### src/rtl/vector_ls_sequencer_pkg.sv
// Shared types and sizing helpers for the vector load/store path.
// The load/store control FSM sizes its counters with the same functions.
package vector_ls_pkg;

  typedef enum logic [1:0] {
    IDLE  = 2'd0,
    ISSUE = 2'd1,
    DRAIN = 2'd2,
    DONE  = 2'd3
  } Seq_state;

  function automatic int word_bytes(input int scalar_size);
    return scalar_size / 8;
  endfunction

  localparam int WORD_BYTES = word_bytes(32);

  function automatic int num_scalars(input int num_slices, input int num_elems,
                                     input int elem_size, input int scalar_size);
    return num_elems * elem_size / scalar_size * num_slices;
  endfunction

  function automatic int cw_of(input int n);
    return $clog2(n + 1);
  endfunction

  function automatic int iw_of(input int n);
    return (n <= 2) ? 1 : $clog2(n);
  endfunction

endpackage

### src/rtl/vector_ls_sequencer_if.sv
// Data-memory port between the sequencer (master) and the shared bus (slave).
// A request transfers on a rising clk edge where req_valid && req_ready; once raised, req_valid and
// the request fields hold until that edge. Responses arrive in request order, one per resp_valid cycle.
interface vector_ls_sequencer_if #(
  parameter int SCALAR_SIZE = 32
) ();
  logic                   req_valid;
  logic                   req_ready;
  logic [31:0]            req_addr;
  logic                   req_we;
  logic [SCALAR_SIZE-1:0] req_wdata;
  logic                   resp_valid;
  logic [SCALAR_SIZE-1:0] resp_rdata;

  modport master (
    output req_valid, req_addr, req_we, req_wdata,
    input  req_ready, resp_valid, resp_rdata
  );

  modport slave (
    input  req_valid, req_addr, req_we, req_wdata,
    output req_ready, resp_valid, resp_rdata
  );
endinterface

### src/rtl/vector_ls_sequencer_credit.sv
// Up/down count of issued-but-unanswered bus requests.
// A decrement at zero is dropped and flagged instead of wrapping.
module ls_credit_counter #(
  parameter int MAX_OUTSTANDING = 4,
  parameter int W = $clog2(MAX_OUTSTANDING + 1)
) (
  input  logic         clk,
  input  logic         reset,
  input  logic         inc_i,
  input  logic         dec_i,
  output logic [W-1:0] cnt_o,
  output logic         full_o,
  output logic         underflow_o
);
  logic [W-1:0] cnt_q, cnt_d;
  logic         dec_ok;

  assign dec_ok      = dec_i && (cnt_q != '0);
  assign underflow_o = dec_i && (cnt_q == '0);
  assign full_o      = (cnt_q == W'(MAX_OUTSTANDING));
  assign cnt_o       = cnt_q;

  always_comb begin
    cnt_d = cnt_q;
    case ({inc_i, dec_ok})
      2'b10:   cnt_d = cnt_q + W'(1);
      2'b01:   cnt_d = cnt_q - W'(1);
      default: cnt_d = cnt_q;
    endcase
  end

  always_ff @(posedge clk or posedge reset) begin
    if (reset) cnt_q <= '0;
    else       cnt_q <= cnt_d;
  end
endmodule

### src/rtl/vector_ls_sequencer.sv
// Expands one vector load/store into count scalar word requests on the data-memory port,
// moving store data out of the slices and load data back into them, then pulses complete.
module vector_ls_sequencer
  import vector_ls_pkg::*;
#(
  parameter int NUM_SLICES      = 1,
  parameter int NUM_ELEMS       = 8,
  parameter int ELEM_SIZE       = 16,
  parameter int SCALAR_SIZE     = 32,
  parameter int MAX_OUTSTANDING = 4,
  localparam int NUM_SCALARS    = num_scalars(NUM_SLICES, NUM_ELEMS, ELEM_SIZE, SCALAR_SIZE),
  localparam int CW             = cw_of(NUM_SCALARS),
  localparam int IW             = iw_of(NUM_SCALARS)
) (
  input  logic                   clk,
  input  logic                   reset,
  input  logic                   new_op,
  input  logic                   we,
  input  logic [CW-1:0]          count,
  input  logic [31:0]            g,
  output logic                   complete,
  output logic                   busy,
  output logic                   protocol_err,
  vector_ls_sequencer_if.master  mem,
  output logic [IW-1:0]          vec_rd_idx,
  input  logic [SCALAR_SIZE-1:0] vec_rd_data,
  output logic                   vec_wr_en,
  output logic [IW-1:0]          vec_wr_idx,
  output logic [SCALAR_SIZE-1:0] vec_wr_data,
  output Seq_state               state_dbg_o
);
  localparam int WB = word_bytes(SCALAR_SIZE);
  localparam int OW = $clog2(MAX_OUTSTANDING + 1);

  Seq_state               state_q, state_d;
  logic [31:0]            g_q;
  logic [CW-1:0]          count_q, issued_q, received_q;
  logic                   we_q, err_q;
  logic                   wr_en_q;
  logic [IW-1:0]          wr_idx_q;
  logic [SCALAR_SIZE-1:0] wr_data_q;

  logic [OW-1:0] out_cnt;
  logic          out_full, out_underflow;
  logic          req_valid_c, req_fire, resp_ok, start;

  ls_credit_counter #(.MAX_OUTSTANDING(MAX_OUTSTANDING), .W(OW)) u_credit (
    .clk        (clk),
    .reset      (reset),
    .inc_i      (req_fire),
    .dec_i      (mem.resp_valid),
    .cnt_o      (out_cnt),
    .full_o     (out_full),
    .underflow_o(out_underflow)
  );

  assign start       = (state_q == IDLE) && new_op;
  assign req_valid_c = (state_q == ISSUE) && (issued_q < count_q) && !out_full;
  assign req_fire    = req_valid_c && mem.req_ready;
  // A response with nothing outstanding (e.g. left over from before a reset) is dropped.
  assign resp_ok     = mem.resp_valid && !out_underflow;

  // Request fields are zero while idle; they only depend on registered state, so they hold during a stall.
  assign mem.req_valid = req_valid_c;
  assign mem.req_addr  = req_valid_c ? (g_q + 32'(issued_q) * 32'(WB)) : '0;
  assign mem.req_we    = req_valid_c ? we_q : 1'b0;
  assign mem.req_wdata = req_valid_c ? vec_rd_data : '0;
  assign vec_rd_idx    = issued_q[IW-1:0];

  assign complete     = (state_q == DONE);
  assign busy         = (state_q != IDLE);
  assign protocol_err = err_q;
  assign vec_wr_en    = wr_en_q;
  assign vec_wr_idx   = wr_idx_q;
  assign vec_wr_data  = wr_data_q;
  assign state_dbg_o  = state_q;

  always_comb begin
    state_d = state_q;
    case (state_q)
      IDLE:    if (new_op) state_d = (count == '0) ? DONE : ISSUE;
      ISSUE:   if (req_fire && (issued_q + CW'(1) == count_q)) state_d = DRAIN;
      DRAIN:   if (resp_ok && (received_q + CW'(1) == count_q)) state_d = DONE;
      DONE:    state_d = IDLE;
      default: state_d = IDLE;
    endcase
  end

  always_ff @(posedge clk or posedge reset) begin
    if (reset) begin
      state_q    <= IDLE;
      g_q        <= '0;
      count_q    <= '0;
      we_q       <= 1'b0;
      issued_q   <= '0;
      received_q <= '0;
      err_q      <= 1'b0;
      wr_en_q    <= 1'b0;
      wr_idx_q   <= '0;
      wr_data_q  <= '0;
    end else begin
      state_q <= state_d;
      if (start) begin
        g_q        <= g;
        count_q    <= count;
        we_q       <= we;
        issued_q   <= '0;
        received_q <= '0;
      end else begin
        if (req_fire) issued_q   <= issued_q + CW'(1);
        if (resp_ok)  received_q <= received_q + CW'(1);
      end
      if ((new_op && state_q != IDLE) || (mem.resp_valid && out_underflow)) err_q <= 1'b1;
      wr_en_q <= resp_ok && !we_q;
      if (resp_ok && !we_q) begin
        wr_idx_q  <= received_q[IW-1:0];
        wr_data_q <= mem.resp_rdata;
      end
    end
  end
endmodule

### src/flat_wrapper.sv
// flat-port wrapper written by rule: the top's interface ports become plain ports
module vector_ls_sequencer_flat import vector_ls_pkg::*;
#(
  parameter int NUM_SLICES      = 1,
  parameter int NUM_ELEMS       = 8,
  parameter int ELEM_SIZE       = 16,
  parameter int SCALAR_SIZE     = 32,
  parameter int MAX_OUTSTANDING = 4,
  localparam int NUM_SCALARS    = num_scalars(NUM_SLICES, NUM_ELEMS, ELEM_SIZE, SCALAR_SIZE),
  localparam int CW             = cw_of(NUM_SCALARS),
  localparam int IW             = iw_of(NUM_SCALARS)
)
  (clk, reset, new_op, we, count, g, complete, busy, protocol_err, vec_rd_idx, vec_rd_data, vec_wr_en, vec_wr_idx, vec_wr_data, state_dbg_o, mem_req_valid, mem_req_addr, mem_req_we, mem_req_wdata, mem_req_ready, mem_resp_valid, mem_resp_rdata);
  vector_ls_sequencer_if #(.SCALAR_SIZE(SCALAR_SIZE)) mem_i ();
  input  logic clk;
  input  logic reset;
  input  logic new_op;
  input  logic we;
  input  logic [CW-1:0] count;
  input  logic [31:0] g;
  output logic complete;
  output logic busy;
  output logic protocol_err;
  output logic [IW-1:0] vec_rd_idx;
  input  logic [SCALAR_SIZE-1:0] vec_rd_data;
  output logic vec_wr_en;
  output logic [IW-1:0] vec_wr_idx;
  output logic [SCALAR_SIZE-1:0] vec_wr_data;
  output Seq_state state_dbg_o;
  output wire logic [$bits(mem_i.req_valid)-1:0] mem_req_valid;
  output wire logic [$bits(mem_i.req_addr)-1:0] mem_req_addr;
  output wire logic [$bits(mem_i.req_we)-1:0] mem_req_we;
  output wire logic [$bits(mem_i.req_wdata)-1:0] mem_req_wdata;
  input wire logic [$bits(mem_i.req_ready)-1:0] mem_req_ready;
  input wire logic [$bits(mem_i.resp_valid)-1:0] mem_resp_valid;
  input wire logic [$bits(mem_i.resp_rdata)-1:0] mem_resp_rdata;
  assign mem_req_valid = mem_i.req_valid;
  assign mem_req_addr = mem_i.req_addr;
  assign mem_req_we = mem_i.req_we;
  assign mem_req_wdata = mem_i.req_wdata;
  assign mem_i.req_ready = mem_req_ready;
  assign mem_i.resp_valid = mem_resp_valid;
  assign mem_i.resp_rdata = mem_resp_rdata;
  vector_ls_sequencer #(.NUM_SLICES(NUM_SLICES), .NUM_ELEMS(NUM_ELEMS), .ELEM_SIZE(ELEM_SIZE), .SCALAR_SIZE(SCALAR_SIZE), .MAX_OUTSTANDING(MAX_OUTSTANDING)) u_core (.clk(clk), .reset(reset), .new_op(new_op), .we(we), .count(count), .g(g), .complete(complete), .busy(busy), .protocol_err(protocol_err), .mem(mem_i), .vec_rd_idx(vec_rd_idx), .vec_rd_data(vec_rd_data), .vec_wr_en(vec_wr_en), .vec_wr_idx(vec_wr_idx), .vec_wr_data(vec_wr_data), .state_dbg_o(state_dbg_o));
endmodule
### config.mk
export PLATFORM = asap7
export DESIGN_NAME = vector_ls_sequencer_flat
export DESIGN_NICKNAME = d
export VERILOG_FILES = /design/src/rtl/vector_ls_sequencer_pkg.sv /design/src/rtl/vector_ls_sequencer_if.sv /design/src/rtl/vector_ls_sequencer_credit.sv /design/src/rtl/vector_ls_sequencer.sv /design/src/flat_wrapper.sv
export SDC_FILE = /design/constraint.sdc
export NUM_CORES = 1
export LEC_CHECK = 0
export BUFFER_PORTS_ARGS = -buffer_cell BUFx2_ASAP7_75t_R
export CAP_MARGIN = 20
export CORE_MARGIN = 1
export CORE_UTILIZATION = 40
export CORNER = BC
export CTS_BUF_LIST = BUFx8_ASAP7_75t_R
export DETAILED_ROUTE_END_ITERATION = 16
export MAX_ROUTING_LAYER = M5
export PLACE_DENSITY = 0.68
export SLEW_MARGIN = 10
export SYNTH_ARGS = -nofsm -noshare
export SYNTH_HDL_FRONTEND = slang
export SYNTH_SLANG_ARGS = --single-unit
### constraint.sdc
# times in ps, capacitances in fF
create_clock -name clk -period 335 [get_ports clk]
set_input_delay 16.75 -clock clk [delete_from_list [all_inputs] [get_ports clk]]
set_output_delay 16.75 -clock clk [all_outputs]
set_load 1 [all_outputs]
### asap7_excerpts/config.mk
# Some lines of asap7/config.mk
# A value set with ?= is a default, which the design's own settings replace.
export DONT_USE_CELLS          = *x1p*_ASAP7* *xp*_ASAP7*
export DONT_USE_CELLS          += SDF* ICG*
export IO_PLACER_H             ?= M4
export IO_PLACER_V             ?= M5
export MIN_ROUTING_LAYER       ?= M2
export MIN_CLK_ROUTING_LAYER   ?= M4
export MAX_ROUTING_LAYER       ?= M7
### asap7_excerpts/tech.lef
# Some lines of asap7/lef/asap7_tech_1x_201209.lef
LAYER M2
  TYPE ROUTING ;
  DIRECTION HORIZONTAL ;
  WIDTH 0.018 ;
  PITCH 0.045 0.036 ;
END M2
LAYER M3
  TYPE ROUTING ;
  DIRECTION VERTICAL ;
  PITCH 0.036 ;
  WIDTH 0.018 ;
END M3
LAYER M4
  TYPE ROUTING ;
  DIRECTION HORIZONTAL ;
  PITCH 0.048 ;
  WIDTH 0.024 ;
END M4
LAYER M5
  TYPE ROUTING ;
  DIRECTION VERTICAL ;
  PITCH 0.048 ;
  WIDTH 0.024 ;
END M5
LAYER M6
  TYPE ROUTING ;
  DIRECTION HORIZONTAL ;
  PITCH 0.064 ;
  WIDTH 0.032 ;
END M6
LAYER M7
  TYPE ROUTING ;
  DIRECTION VERTICAL ;
  PITCH 0.064 ;
  WIDTH 0.032 ;
  TYPE ROUTING ;
  DIRECTION VERTICAL ;
END M7
# Some lines of asap7/lef/asap7sc7p5t_28_R_1x_220121a.lef
SITE asap7sc7p5t
  CLASS CORE ;
  SIZE 0.054 BY 0.270 ;
END asap7sc7p5t
### asap7_excerpts/setRC.tcl
# Some lines of asap7/setRC.tcl
# kohm/um and fF/um, for estimates until the routed wires are extracted.
set_layer_rc -layer M2 -resistance 4.62311E-02 -capacitance 1.84542E-01
set_layer_rc -layer M3 -resistance 3.63251E-02 -capacitance 1.53955E-01
set_layer_rc -layer M4 -resistance 2.03083E-02 -capacitance 1.89434E-01
set_layer_rc -layer M5 -resistance 1.93005E-02 -capacitance 1.71593E-01
set_layer_rc -layer M6 -resistance 1.18619E-02 -capacitance 1.76146E-01
set_layer_rc -layer M7 -resistance 1.25311E-02 -capacitance 1.47030E-01
set_wire_rc -signal -resistance 3.23151E-02 -capacitance 1.73323E-01
set_wire_rc -clock -resistance 5.13971E-02 -capacitance 1.44549E-01
### asap7_excerpts/cells.lib
/* Excerpt of the cell library that the flow read, with its values unchanged. It holds, for a
   selection of cell families, the type with the most total area after synthesis (run 1). It also
   covers part of the worst setup path after synthesis (run 1). Some of that path's arcs have their
   delay table, with only the index points near the path's slews and loads. Further tables are
   examples, with their first few index points only. All files have the units and conditions of the
   first. Other cells, attributes and tables are omitted. */
/* asap7/lib/NLDM/asap7sc7p5t_INVBUF_RVT_FF_nldm_220122.lib.gz */
library (asap7sc7p5t_INVBUF_RVT_FF_nldm_211120) {
  delay_model : table_lookup;
  capacitive_load_unit (1,ff);
  leakage_power_unit : "1pW";
  time_unit : "1ps";
  voltage_unit : "1V";
  nom_temperature : 0;
  nom_voltage : 0.77;
  operating_conditions (PVT_0P77V_0C) {
    process : 1;
    temperature : 0;
    voltage : 0.77;
  }
  lu_table_template (delay_template_7x7_x1) {
    variable_1 : input_net_transition;
    variable_2 : total_output_net_capacitance;
  }
  cell (BUFx6f_ASAP7_75t_R) {
    area : 0.1458;
    pin (Y) {
      direction : output;
      function : "A";
      timing () {
        related_pin : "A";
        timing_sense : positive_unate;
        timing_type : combinational;
        cell_fall (delay_template_7x7_x1) {
          index_1 ("10, 20");
          index_2 ("5.76, 11.52, 23.04");
          values ( \
            "14.9841, 17.745, 22.5971", \
            "18.0847, 20.795, 25.6444" \
          );
        }
      }
    }
    pin (A) {
      direction : input;
      capacitance : 1.33316;
      rise_capacitance : 1.33316;
      fall_capacitance : 1.32962;
    }
  }
}
/* asap7/lib/NLDM/asap7sc7p5t_OA_RVT_FF_nldm_211120.lib.gz */
library (asap7sc7p5t_OA_RVT_FF_nldm_211120) {
  lu_table_template (delay_template_7x7_x1) {
    variable_1 : input_net_transition;
    variable_2 : total_output_net_capacitance;
  }
  power_lut_template (power_template_7x7_x1) {
    variable_1 : input_transition_time;
    variable_2 : total_output_net_capacitance;
  }
  cell (OA21x2_ASAP7_75t_R) {
    area : 0.10206;
    leakage_power () {
      value : 118.393;
    }
    pin (Y) {
      direction : output;
      function : "(A1 * B) + (A2 * B)";
      internal_power () {
        related_pin : "B";
        when : "(!A1 * A2)";
        rise_power (power_template_7x7_x1) {
          index_1 ("5, 10, 20");
          index_2 ("1.44, 2.88, 5.76");
          values ( \
            "0.2211, 0.231332, 0.242734", \
            "0.215092, 0.224645, 0.236653", \
            "0.210249, 0.217085, 0.221296" \
          );
        }
      }
    }
    pin (A1) {
      direction : input;
      capacitance : 0.618357;
      rise_capacitance : 0.61012;
      fall_capacitance : 0.618357;
    }
    pin (A2) {
      direction : input;
      capacitance : 0.64849;
      rise_capacitance : 0.64849;
      fall_capacitance : 0.648421;
    }
    pin (B) {
      direction : input;
      capacitance : 0.636321;
      rise_capacitance : 0.636321;
      fall_capacitance : 0.629252;
    }
  }
  cell (OAI21x1_ASAP7_75t_R) {
    area : 0.11664;
    pin (Y) {
      direction : output;
      function : "(!A1 * !A2) + (!B)";
      timing () {
        related_pin : "A2";
        timing_sense : negative_unate;
        timing_type : combinational;
        cell_rise (delay_template_7x7_x1) {
          index_1 ("5, 10, 20");
          index_2 ("0.72, 1.44");
          values ( \
            "7.62249, 9.5004", \
            "8.79694, 10.7015", \
            "10.6223, 12.7978" \
          );
        }
      }
    }
    pin (A1) {
      direction : input;
      capacitance : 1.23921;
      rise_capacitance : 1.23921;
      fall_capacitance : 1.22492;
    }
    pin (A2) {
      direction : input;
      capacitance : 1.07892;
      rise_capacitance : 1.07761;
      fall_capacitance : 1.07892;
    }
    pin (B) {
      direction : input;
      capacitance : 1.37889;
      rise_capacitance : 1.37827;
      fall_capacitance : 1.37889;
    }
  }
}
/* asap7/lib/NLDM/asap7sc7p5t_SIMPLE_RVT_FF_nldm_211120.lib.gz */
library (asap7sc7p5t_SIMPLE_RVT_FF_nldm_250407) {
  lu_table_template (delay_template_7x7) {
    variable_1 : input_net_transition;
    variable_2 : total_output_net_capacitance;
  }
  cell (AND3x1_ASAP7_75t_R) {
    area : 0.08748;
    cell_leakage_power : 64.4823;
    leakage_power () {
      value : 64.4823;
    }
    pin (Y) {
      direction : output;
      function : "(A * B * C)";
    }
    pin (A) {
      direction : input;
      capacitance : 0.653322;
      rise_capacitance : 0.652422;
      fall_capacitance : 0.653322;
    }
    pin (B) {
      direction : input;
      capacitance : 0.612447;
      rise_capacitance : 0.612447;
      fall_capacitance : 0.601276;
    }
    pin (C) {
      direction : input;
      capacitance : 0.645417;
      rise_capacitance : 0.645417;
      fall_capacitance : 0.633478;
    }
  }
  cell (OR4x2_ASAP7_75t_R) {
    area : 0.11664;
    pin (Y) {
      direction : output;
      function : "(A) + (B) + (C) + (D)";
      timing () {
        related_pin : "D";
        timing_sense : positive_unate;
        timing_type : combinational;
        cell_fall (delay_template_7x7) {
          index_1 ("10, 20, 40");
          index_2 ("1.44, 2.88, 5.76");
          values ( \
            "32.4115, 35.6892, 40.9294", \
            "33.878, 37.1541, 42.398", \
            "36.5125, 39.7872, 45.0362" \
          );
        }
      }
    }
    pin (A) {
      direction : input;
      capacitance : 0.656953;
      rise_capacitance : 0.656953;
      fall_capacitance : 0.655805;
    }
    pin (B) {
      direction : input;
      capacitance : 0.61397;
      rise_capacitance : 0.602273;
      fall_capacitance : 0.61397;
    }
    pin (C) {
      direction : input;
      capacitance : 0.611683;
      rise_capacitance : 0.599487;
      fall_capacitance : 0.611683;
    }
    pin (D) {
      direction : input;
      capacitance : 0.629715;
      rise_capacitance : 0.616013;
      fall_capacitance : 0.629715;
    }
  }
}
/* asap7/lib/NLDM/asap7sc7p5t_SEQ_RVT_FF_nldm_220123.lib */
library (asap7sc7p5t_SEQ_RVT_FF_nldm_220123) {
  lu_table_template (delay_template_7x7) {
    variable_1 : input_net_transition;
    variable_2 : total_output_net_capacitance;
  }
  power_lut_template (passive_power_template_7x1) {
    variable_1 : input_transition_time;
  }
  cell (DFFASRHQNx1_ASAP7_75t_R) {
    area : 0.37908;
    leakage_power () {
      value : 190.671;
    }
    pin (QN) {
      direction : output;
      function : "IQN";
      timing () {
        related_pin : "CLK";
        timing_sense : non_unate;
        timing_type : rising_edge;
        cell_fall (delay_template_7x7) {
          index_1 ("5, 10, 20");
          index_2 ("1.44, 2.88, 5.76, 11.52");
          values ( \
            "40.4407, 46.7566, 56.3899, 71.9257", \
            "41.9779, 48.2945, 57.9249, 73.4601", \
            "44.7739, 51.0991, 60.73, 76.2625" \
          );
        }
      }
    }
    pin (CLK) {
      direction : input;
      capacitance : 0.503152;
      rise_capacitance : 0.503152;
      fall_capacitance : 0.502958;
      internal_power () {
        when : "(!D * !RESETN * !SETN * !QN)";
        rise_power (passive_power_template_7x1) {
          index_1 ("5, 10, 20");
          values ( \
            "0.3345, 0.32966, 0.324972" \
          );
        }
      }
    }
    pin (D) {
      direction : input;
      capacitance : 0.623429;
      rise_capacitance : 0.623429;
      fall_capacitance : 0.620511;
    }
    pin (RESETN) {
      direction : input;
      capacitance : 0.802909;
      rise_capacitance : 0.802909;
      fall_capacitance : 0.800303;
    }
    pin (SETN) {
      direction : input;
      capacitance : 1.16446;
      rise_capacitance : 1.16211;
      fall_capacitance : 1.16446;
    }
    ff (IQN,IQNN) {
      clear : "!SETN";
      clocked_on : "CLK";
      next_state : "!D";
      preset : "!RESETN";
    }
  }
}
# --- Use of the excerpt's cells after synthesis (run 1) ---
synth_cell_usage:
  columns: ["cell_type", "count", "total_area_um2"]
  rows:
  - ["DFFASRHQNx1", 83, 31.464]
  - ["OA21x2", 72, 7.348]
  - ["AND3x1", 58, 5.074]
  - ["OAI21x1", 14, 1.633]
  - ["BUFx6f", 1, 0.146]
  - ["OR4x2", 1, 0.117]
  - ["types not in the excerpt (31)", 291, 25.238]
  - ["all cells", 520, 71.019]

# --- Worst setup path after synthesis (run 1), arc by arc ---
# No wires, ideal clock.
synth_launch:
  kind: "reg-to-output"
  launch_clk_at_ps: 0.0
synth_path_arcs:
  columns: ["cell_type", "pins", "edge_in_out", "in_slew_ps", "load_cap_fF", "arc_delay_ps"]
  rows:
  - ["DFFASRHQNx1", "CLK->QN", "rise->fall", 0.0, 4.53, 50.8]
  - ["OR4x1", "C->Y", "fall->fall", 34.7, 1.20, 31.8]
  - ["OR4x2", "D->Y", "fall->fall", 12.8, 4.85, 39.7]
  - ["OR4x1", "C->Y", "fall->fall", 21.2, 1.33, 30.3]
  - ["BUFx6f", "A->Y", "fall->fall", 13.1, 6.50, 16.3]
  - ["OR3x2", "C->Y", "fall->fall", 9.0, 3.85, 29.7]
  - ["OAI21x1", "A2->Y", "fall->rise", 16.7, 0.65, 9.8]
  - ["AND3x2", "C->Y", "rise->rise", 11.5, 1.00, 20.9]
synth_capture:
  t_arrival_ps: 229.2
  required_time_ps: 318.2
  setup_slack_ps: 89.1

==> results_dict.tcl, run 1 <==
set metrics [dict create \
    period_minus_slack_ps 320 \
    stdcell_count 999 \
    pin_count 213 \
    dieArea_um2 235 \
    first_global_vias 6214 \
    holdCritPathClass "in -> reg" \
    pre_cts_ws_ps 57.4 \
    hpwlAfterDp_um 1350 \
    drc 0 \
    synth_flop_cell "DFFASRHQNx1" \
    ys_ff_latch 83 \
    first_pass_iters 4 \
    ys_async_sr_fraction 1.00 \
    postCtsSetupBuffers 0 \
    area_growth_pct 41.4 \
    cts_max_level 3 \
    rsz0062_at_grt "no" \
    clk_latency_ps 41 \
    worst_clock_skew_ps 2.31 \
    worstSetupPathType "reg -> out" \
    portBuffers 212 \
    num_vias 6300 \
    fin_util 0.571 \
    endpoint_kind "primary output" \
    pwr-share-seq 0.296 \
    synthTopCellsByCount "DFFASRHQNx1 (83), OA21x2 (72), AND3x1 (58)" \
    synth_most_common_cell "DFFASRHQNx1" \
    p_clk_frac 0.099 \
    grt_pass1_wl_um 2950 \
    sw_frac_of_total 0.381 \
    synth_fa_ha_area_frac 0.00472 \
    antenna_left 0 \
    design_area_um2 100 \
    yosys-top-cells-area "DFFASRHQNx1 (44%), OA21x2 (10%), AND3x1 (7.1%)" \
    power.switching_uw 1070 \
    rows 49 \
    cpPeakStageDelay_ps 56 \
    setup_viol 0 \
    cts_made_buffers 9 \
    relSlewSlack 0.409 \
    dpl_cell_area_um2 90.7 \
    synth_area_um2 71.0 \
    drive_above_1_share 0.518 \
    start_util 0.404 \
    cts_tree "done" \
    synth_seq_area_share 0.443 \
    coreArea_um2 176 \
    wl_m3_um 868 \
    clock.fmax_ghz 3.13 \
    synth-compound-area-share 0.207 \
    worst_pin_slew_ps 189 \
    worst_ep_required_time_ps 318 \
    routedWlPerCell_um 1.88 \
    m2Wirelength_um 657 \
    crit_chain "OR4x1, OR4x2, OR4x1, OR3x1, OAI21x1, OA211x2, BUFx2" \
    p_per_area_nw_per_um2 28100 \
    avgSynthCellArea_um2 0.137 \
    status "finished clean" \
    die_x_um 15.3 \
    crit_slowest_cell "DFFASRHQNx1" \
    ys_warn_count 1 \
    final.fill_count 931 \
    finalSetupTns_ps 0 \
    diodes 0 \
    clock-sinks 83 \
    gp_congestion 0.638 \
    nNetsFinal 1002 \
    synthSimpleGateAreaFrac 0.228 \
    fin_crit_sh 0.954 \
    wl_m4_um 229 \
    placed_cells 879 \
    grt_max_degree 84 \
    critical-path-top-cell-by-count "OR4x1" \
    comb_power_share 0.604 \
    yosysTopAreaCell "DFFASRHQNx1" \
    dieHeight_um 15.3 \
    synthesis.instances 520 \
    ir_drop_uv 6680 \
    power.leakage_uw 0.0530 \
    wirelength_um 1880 \
    path_clk_slew_ps 13 \
    maxCapViolCount 0 \
    first_iter_violations 128 \
    layout_setup_ws_ps 15.3 \
    synth_top_area_frac 0.443 \
    gr-usage-all-layers 0.128 \
    maxSlewViolCount 0 \
    p_int_uw 1750 \
    viasPerCell 6.31 \
    cp_max_fo 9 \
    ctsRootBufferMaster "BUFx8" \
    synth_xor_area_frac 0.0406 \
    hold_viol 0 \
    ys_types 37 \
    top_layer_used "M5" \
    grt_overflow 0 \
    synth_comb_area_leader "simple AND/OR/NAND/NOR gates" \
    critPathLaunchType "flop" \
    cp.arrival_ps 303 \
    cts_buffer_depth 2 \
]
layout by cell type, fill, tap and decap left out, types with 4 or more instances in the layout:
cell	instances
BUFx2	316
DFFASRHQNx1	83
TIEHIx1	83
OA21x2	72
AND3x1	58
INVx1	53
NAND2x1	52
AO21x1	39
OR3x1	18
OAI21x1	14
OR2x2	12
AND2x2	12
XNOR2x2	10
BUFx8	10
OR4x1	9
NOR2x1	8
XOR2x2	8
OA211x2	4
BUFx3	4
what timing repair did:
item,CTS,global route
setup endpoints to repair,0,1
hold endpoints to repair,70,30
hold buffers,94,10
resized for setup,0,1
routing by layer:
layer	vias up	global-route usage
M1	2407	-
M2	3304	0.215
M3	459	0.186
M4	130	0.0414
M5	0	0.0420
M6	0	-
M7	-	-
final timing paths:
| path | startpoint | to | slack, ps | cells after the start |
|---|---|---|---|---|
| hold / removal | g[26] | u_core.g_q[26] | 2 | 3 |
| min in group asynchronous | reset | u_core.g_q[22] | 5 | 4 |
| setup / recovery | u_core.g_q[10] | mem_req_addr[30] | 15 | 7 |
| max in group asynchronous | reset | u_core.u_credit.cnt_o[2] | 266 | 4 |
| setup reg to reg | u_core.issued_q[1] | u_core.u_credit.cnt_o[1] | 77 | 7 |
| hold reg to reg | u_core.g_q[0] | u_core.g_q[0] | 51 | 2 |
final cells by class:
type                            instances  area [um2]  share of cell area
Clock buffer                           10        1.75              0.0174
Clock inverter                          6       0.394             0.00392
Inverter                               54        2.42              0.0241
Multi-Input combinational cell        342        34.1               0.339
Sequential cell                        83        31.5               0.313
Tap cell                               98        2.86              0.0285
Tie cell                               83        3.63              0.0361
Timing Repair Buffer                  323        23.8               0.237
cell families (layout without fill, tap and decap cells):
kind of cell,after synthesis,after routing
adders and majority gates,2,2
and+or+nand+nor,180,180
xor gates and xnor gates,18,18
DFF,83,83
AOI/OAI and AO/OA,142,142
buffers and inverters,94,393
other,1,83
power groups by stage:
| stage | Combinational, uW | Clock (uW) | Sequential, uW |
|---|---|---|---|
| after floorplan | 1270 | 0 | 804 |
| final | 1710 | 281 | 836 |
| after detailed placement | 1680 | 0 | 846 |
| after global placement | 1660 | 0 | 842 |
| after CTS | 1710 | 284 | 837 |
| after global routing | 1790 | 295 | 851 |
registers in the layout (all words and copies together), names as in the netlist, 2 cells and up:
register and count:
u_core.vec_wr_data 32, u_core.vec_wr_idx 2, u_core.count_q 3, u_core.issued_q 3, u_core.received_q 3, u_core.state_dbg_o 2, u_core.u_credit.cnt_o 3, u_core.g_q 32
worst max-delay path: cells and delay by family (launching register included):
family	cells	cell delay (ps)
AND/OR/NAND/NOR	4	158
flip-flops	1	56
buffers and inverters	1	14
AO/OA/AOI/OAI	2	33
through the flow:
step           hold slack [ps]  total power, uW
4_1_cts                 0.0519             2830
5_1_grt                  0.112             2930
3_3_place_gp              33.0             2500
6_report                  1.92             2820
3_5_place_dp              33.2             2530
2_1_floorplan             21.3             2070
(Power assumes the default switching activity.)
==> run 2, diff against run 1 <==
--- a/config.mk
+++ b/config.mk
@@ -7,6 +7,7 @@
 export LEC_CHECK = 0
 export BUFFER_PORTS_ARGS = -buffer_cell BUFx2_ASAP7_75t_R
 export CAP_MARGIN = 20
+export CORE_ASPECT_RATIO = 0.75
 export CORE_MARGIN = 1
 export CORE_UTILIZATION = 40
 export CORNER = BC
==> constraint.sdc (replaced) <==
# times in ps, capacitances in fF
create_clock -name clk -period 335 [get_ports clk]
set_input_delay 67 -clock clk [delete_from_list [all_inputs] [get_ports clk]]
set_output_delay 67 -clock clk [all_outputs]
set_load 1 [all_outputs]
==> results_dict.tcl, run 2 (synthesis results as in run 1) <==
set metrics [dict create \
    crit_family "simple AND/OR/NAND/NOR gates" \
    drive_above_1_share 0.486 \
    worst_ep_required_time_ps 268 \
    fin_crit_sh 1.01 \
    first_pass_iters 4 \
    top_layer_used "M5" \
    critPathLaunchType "flop" \
    m2Wirelength_um 724 \
    maxSlewViolCount 0 \
    cp.arrival_ps 272 \
    ctsRootBufferMaster "BUFx8" \
    violations "negative setup slack" \
    layout_setup_ws_ps -3.74 \
    cts.hold.buffers_added 0 \
    area_growth_pct 35.1 \
    gp_congestion 0.630 \
    start_util 0.408 \
    wl_m3_um 794 \
    clock.fmax_ghz 2.95 \
    grt_max_degree 46 \
    pin_count 213 \
    placed_cells 877 \
    ff2ff_path_depth 8 \
    first_iter_violations 54 \
    grt_pass1_wl_um 2790 \
    crit_chain "OR2x2, FAx1, INVx1, MAJx2, OR3x1, OR4x1, XOR2x2, AND2x2, BUFx3" \
    p_per_area_nw_per_um2 30200 \
    fin_util 0.552 \
    path_clk_slew_ps 17 \
    grt_overflow 0 \
    holdPathStages 2 \
    portBuffers 212 \
    worst_clock_skew_ps 2.25 \
    final_cell_mix "BUFx2 (207), DFFASRHQNx1 (83), TIEHIx1 (83), OA21x2 (72), AND3x1 (58)" \
    first_global_vias 5702 \
    status "complete, but fails checks" \
    cts_tree "done" \
    setup_viol 4 \
    cts_max_level 3 \
    cp_max_fo 3 \
    rows 42 \
    stdcell_count 920 \
    power.leakage_uw 0.0521 \
    hpwlAfterDp_um 1370 \
    dpl_cell_area_um2 91.2 \
    wirelength_um 1800 \
    die_x_um 17.4 \
    dieHeight_um 13.5 \
    ir_drop_uv 11100 \
    relSlewSlack 0.487 \
    holdCritPathClass "in -> reg" \
    worst_pin_slew_ps 164 \
    viasPerCell 6.55 \
    wl_m4_um 207 \
    final_common_cell "BUFx2" \
    period_minus_slack_ps 339 \
    worstSetupPathType "reg -> out" \
    clk_latency_ps 41 \
    drc 0 \
    cpPeakStageDelay_ps 44 \
    design_area_um2 95.9 \
    gr-usage-all-layers 0.119 \
    dieArea_um2 235 \
    diodes 0 \
    clock-sinks 83 \
    antenna_left 0 \
    coreArea_um2 174 \
    fin_total_pwr_uw 2900 \
    rsz0062_at_grt "yes" \
    nNetsFinal 938 \
    hold_viol 0 \
    endpoint_kind "primary output" \
    maxCapViolCount 0 \
    cp_num_buf_inv 2 \
    cts_buffer_depth 2 \
    routedWlPerCell_um 1.96 \
    num_vias 6026 \
    cts_made_buffers 9 \
    worst-path-stages 9 \
    crit_slowest_cell "DFFASRHQNx1" \
]
[run 2: where the power goes]
part           leakage [uW]  switching [uW]  internal (uW)
logic                0.0402             807           1030
clock network       0.00173             139            132
registers            0.0101             141            653
total                0.0521            1090           1810
[run 2: final timing paths]
check	from	to	slack, ps
setup / recovery	u_core.g_q[2]	mem_req_addr[28]	-4
max in group asynchronous	reset	u_core.vec_wr_data[13]	196
hold / removal	mem_resp_rdata[22]	u_core.vec_wr_data[22]	36
min in group asynchronous	reset	u_core.g_q[29]	52
hold reg to reg	u_core.protocol_err	u_core.protocol_err	48
setup reg to reg	u_core.issued_q[0]	u_core.u_credit.cnt_o[1]	84
[run 2: area by class of cell]
cell class                      count  area [um2]
Clock buffer                        9        1.57
Clock inverter                      6       0.496
Fill cell                         944        78.0
Inverter                           54        2.45
Multi-Input combinational cell    342        34.2
Sequential cell                    83        31.5
Tap cell                           84        2.45
Tie cell                           83        3.63
Timing Repair Buffer              259        19.7
[run 2: what timing repair did]
item / 4_1_cts / 5_1_grt
resized for setup: 7 / 3
cloned: 0 / 0
setup endpoints to repair: 28 / 25
pin swaps: 10 / 10
setup buffers: 19 / 9
[run 2: metal layers]
| layer | GRT usage | vias up |
|---|---|---|
| M1 | - | 2278 |
| M2 | 0.219 | 3253 |
| M3 | 0.166 | 402 |
| M4 | 0.0405 | 93 |
| M5 | 0.0248 | 0 |
| M6 | - | 0 |
| M7 | - | - |
[run 2: per-stage QoR]
| step | setup TNS, ps | hold slack (ps) | worst slack (ps) |
|---|---|---|---|
| after floorplan | 0 | 48.4 | 38.8 |
| after detailed placement | 0 | 48.6 | 4.31 |
| final | -10.7 | 36.3 | -3.74 |
| after CTS | -16.2 | 36.8 | -5.54 |
| after global placement | 0 | 48.2 | 11.8 |
| after global routing | -58.0 | 35.9 | -11.0 |
[run 2: worst reg2reg max path: cells and delay by family (launching register included)]
family	cells	stage delay (ps)
AO/OA/AOI/OAI	3	68
buffers and inverters	3	67
XOR/XNOR	1	21
flip-flops	1	44
AND/OR/NAND/NOR	1	37
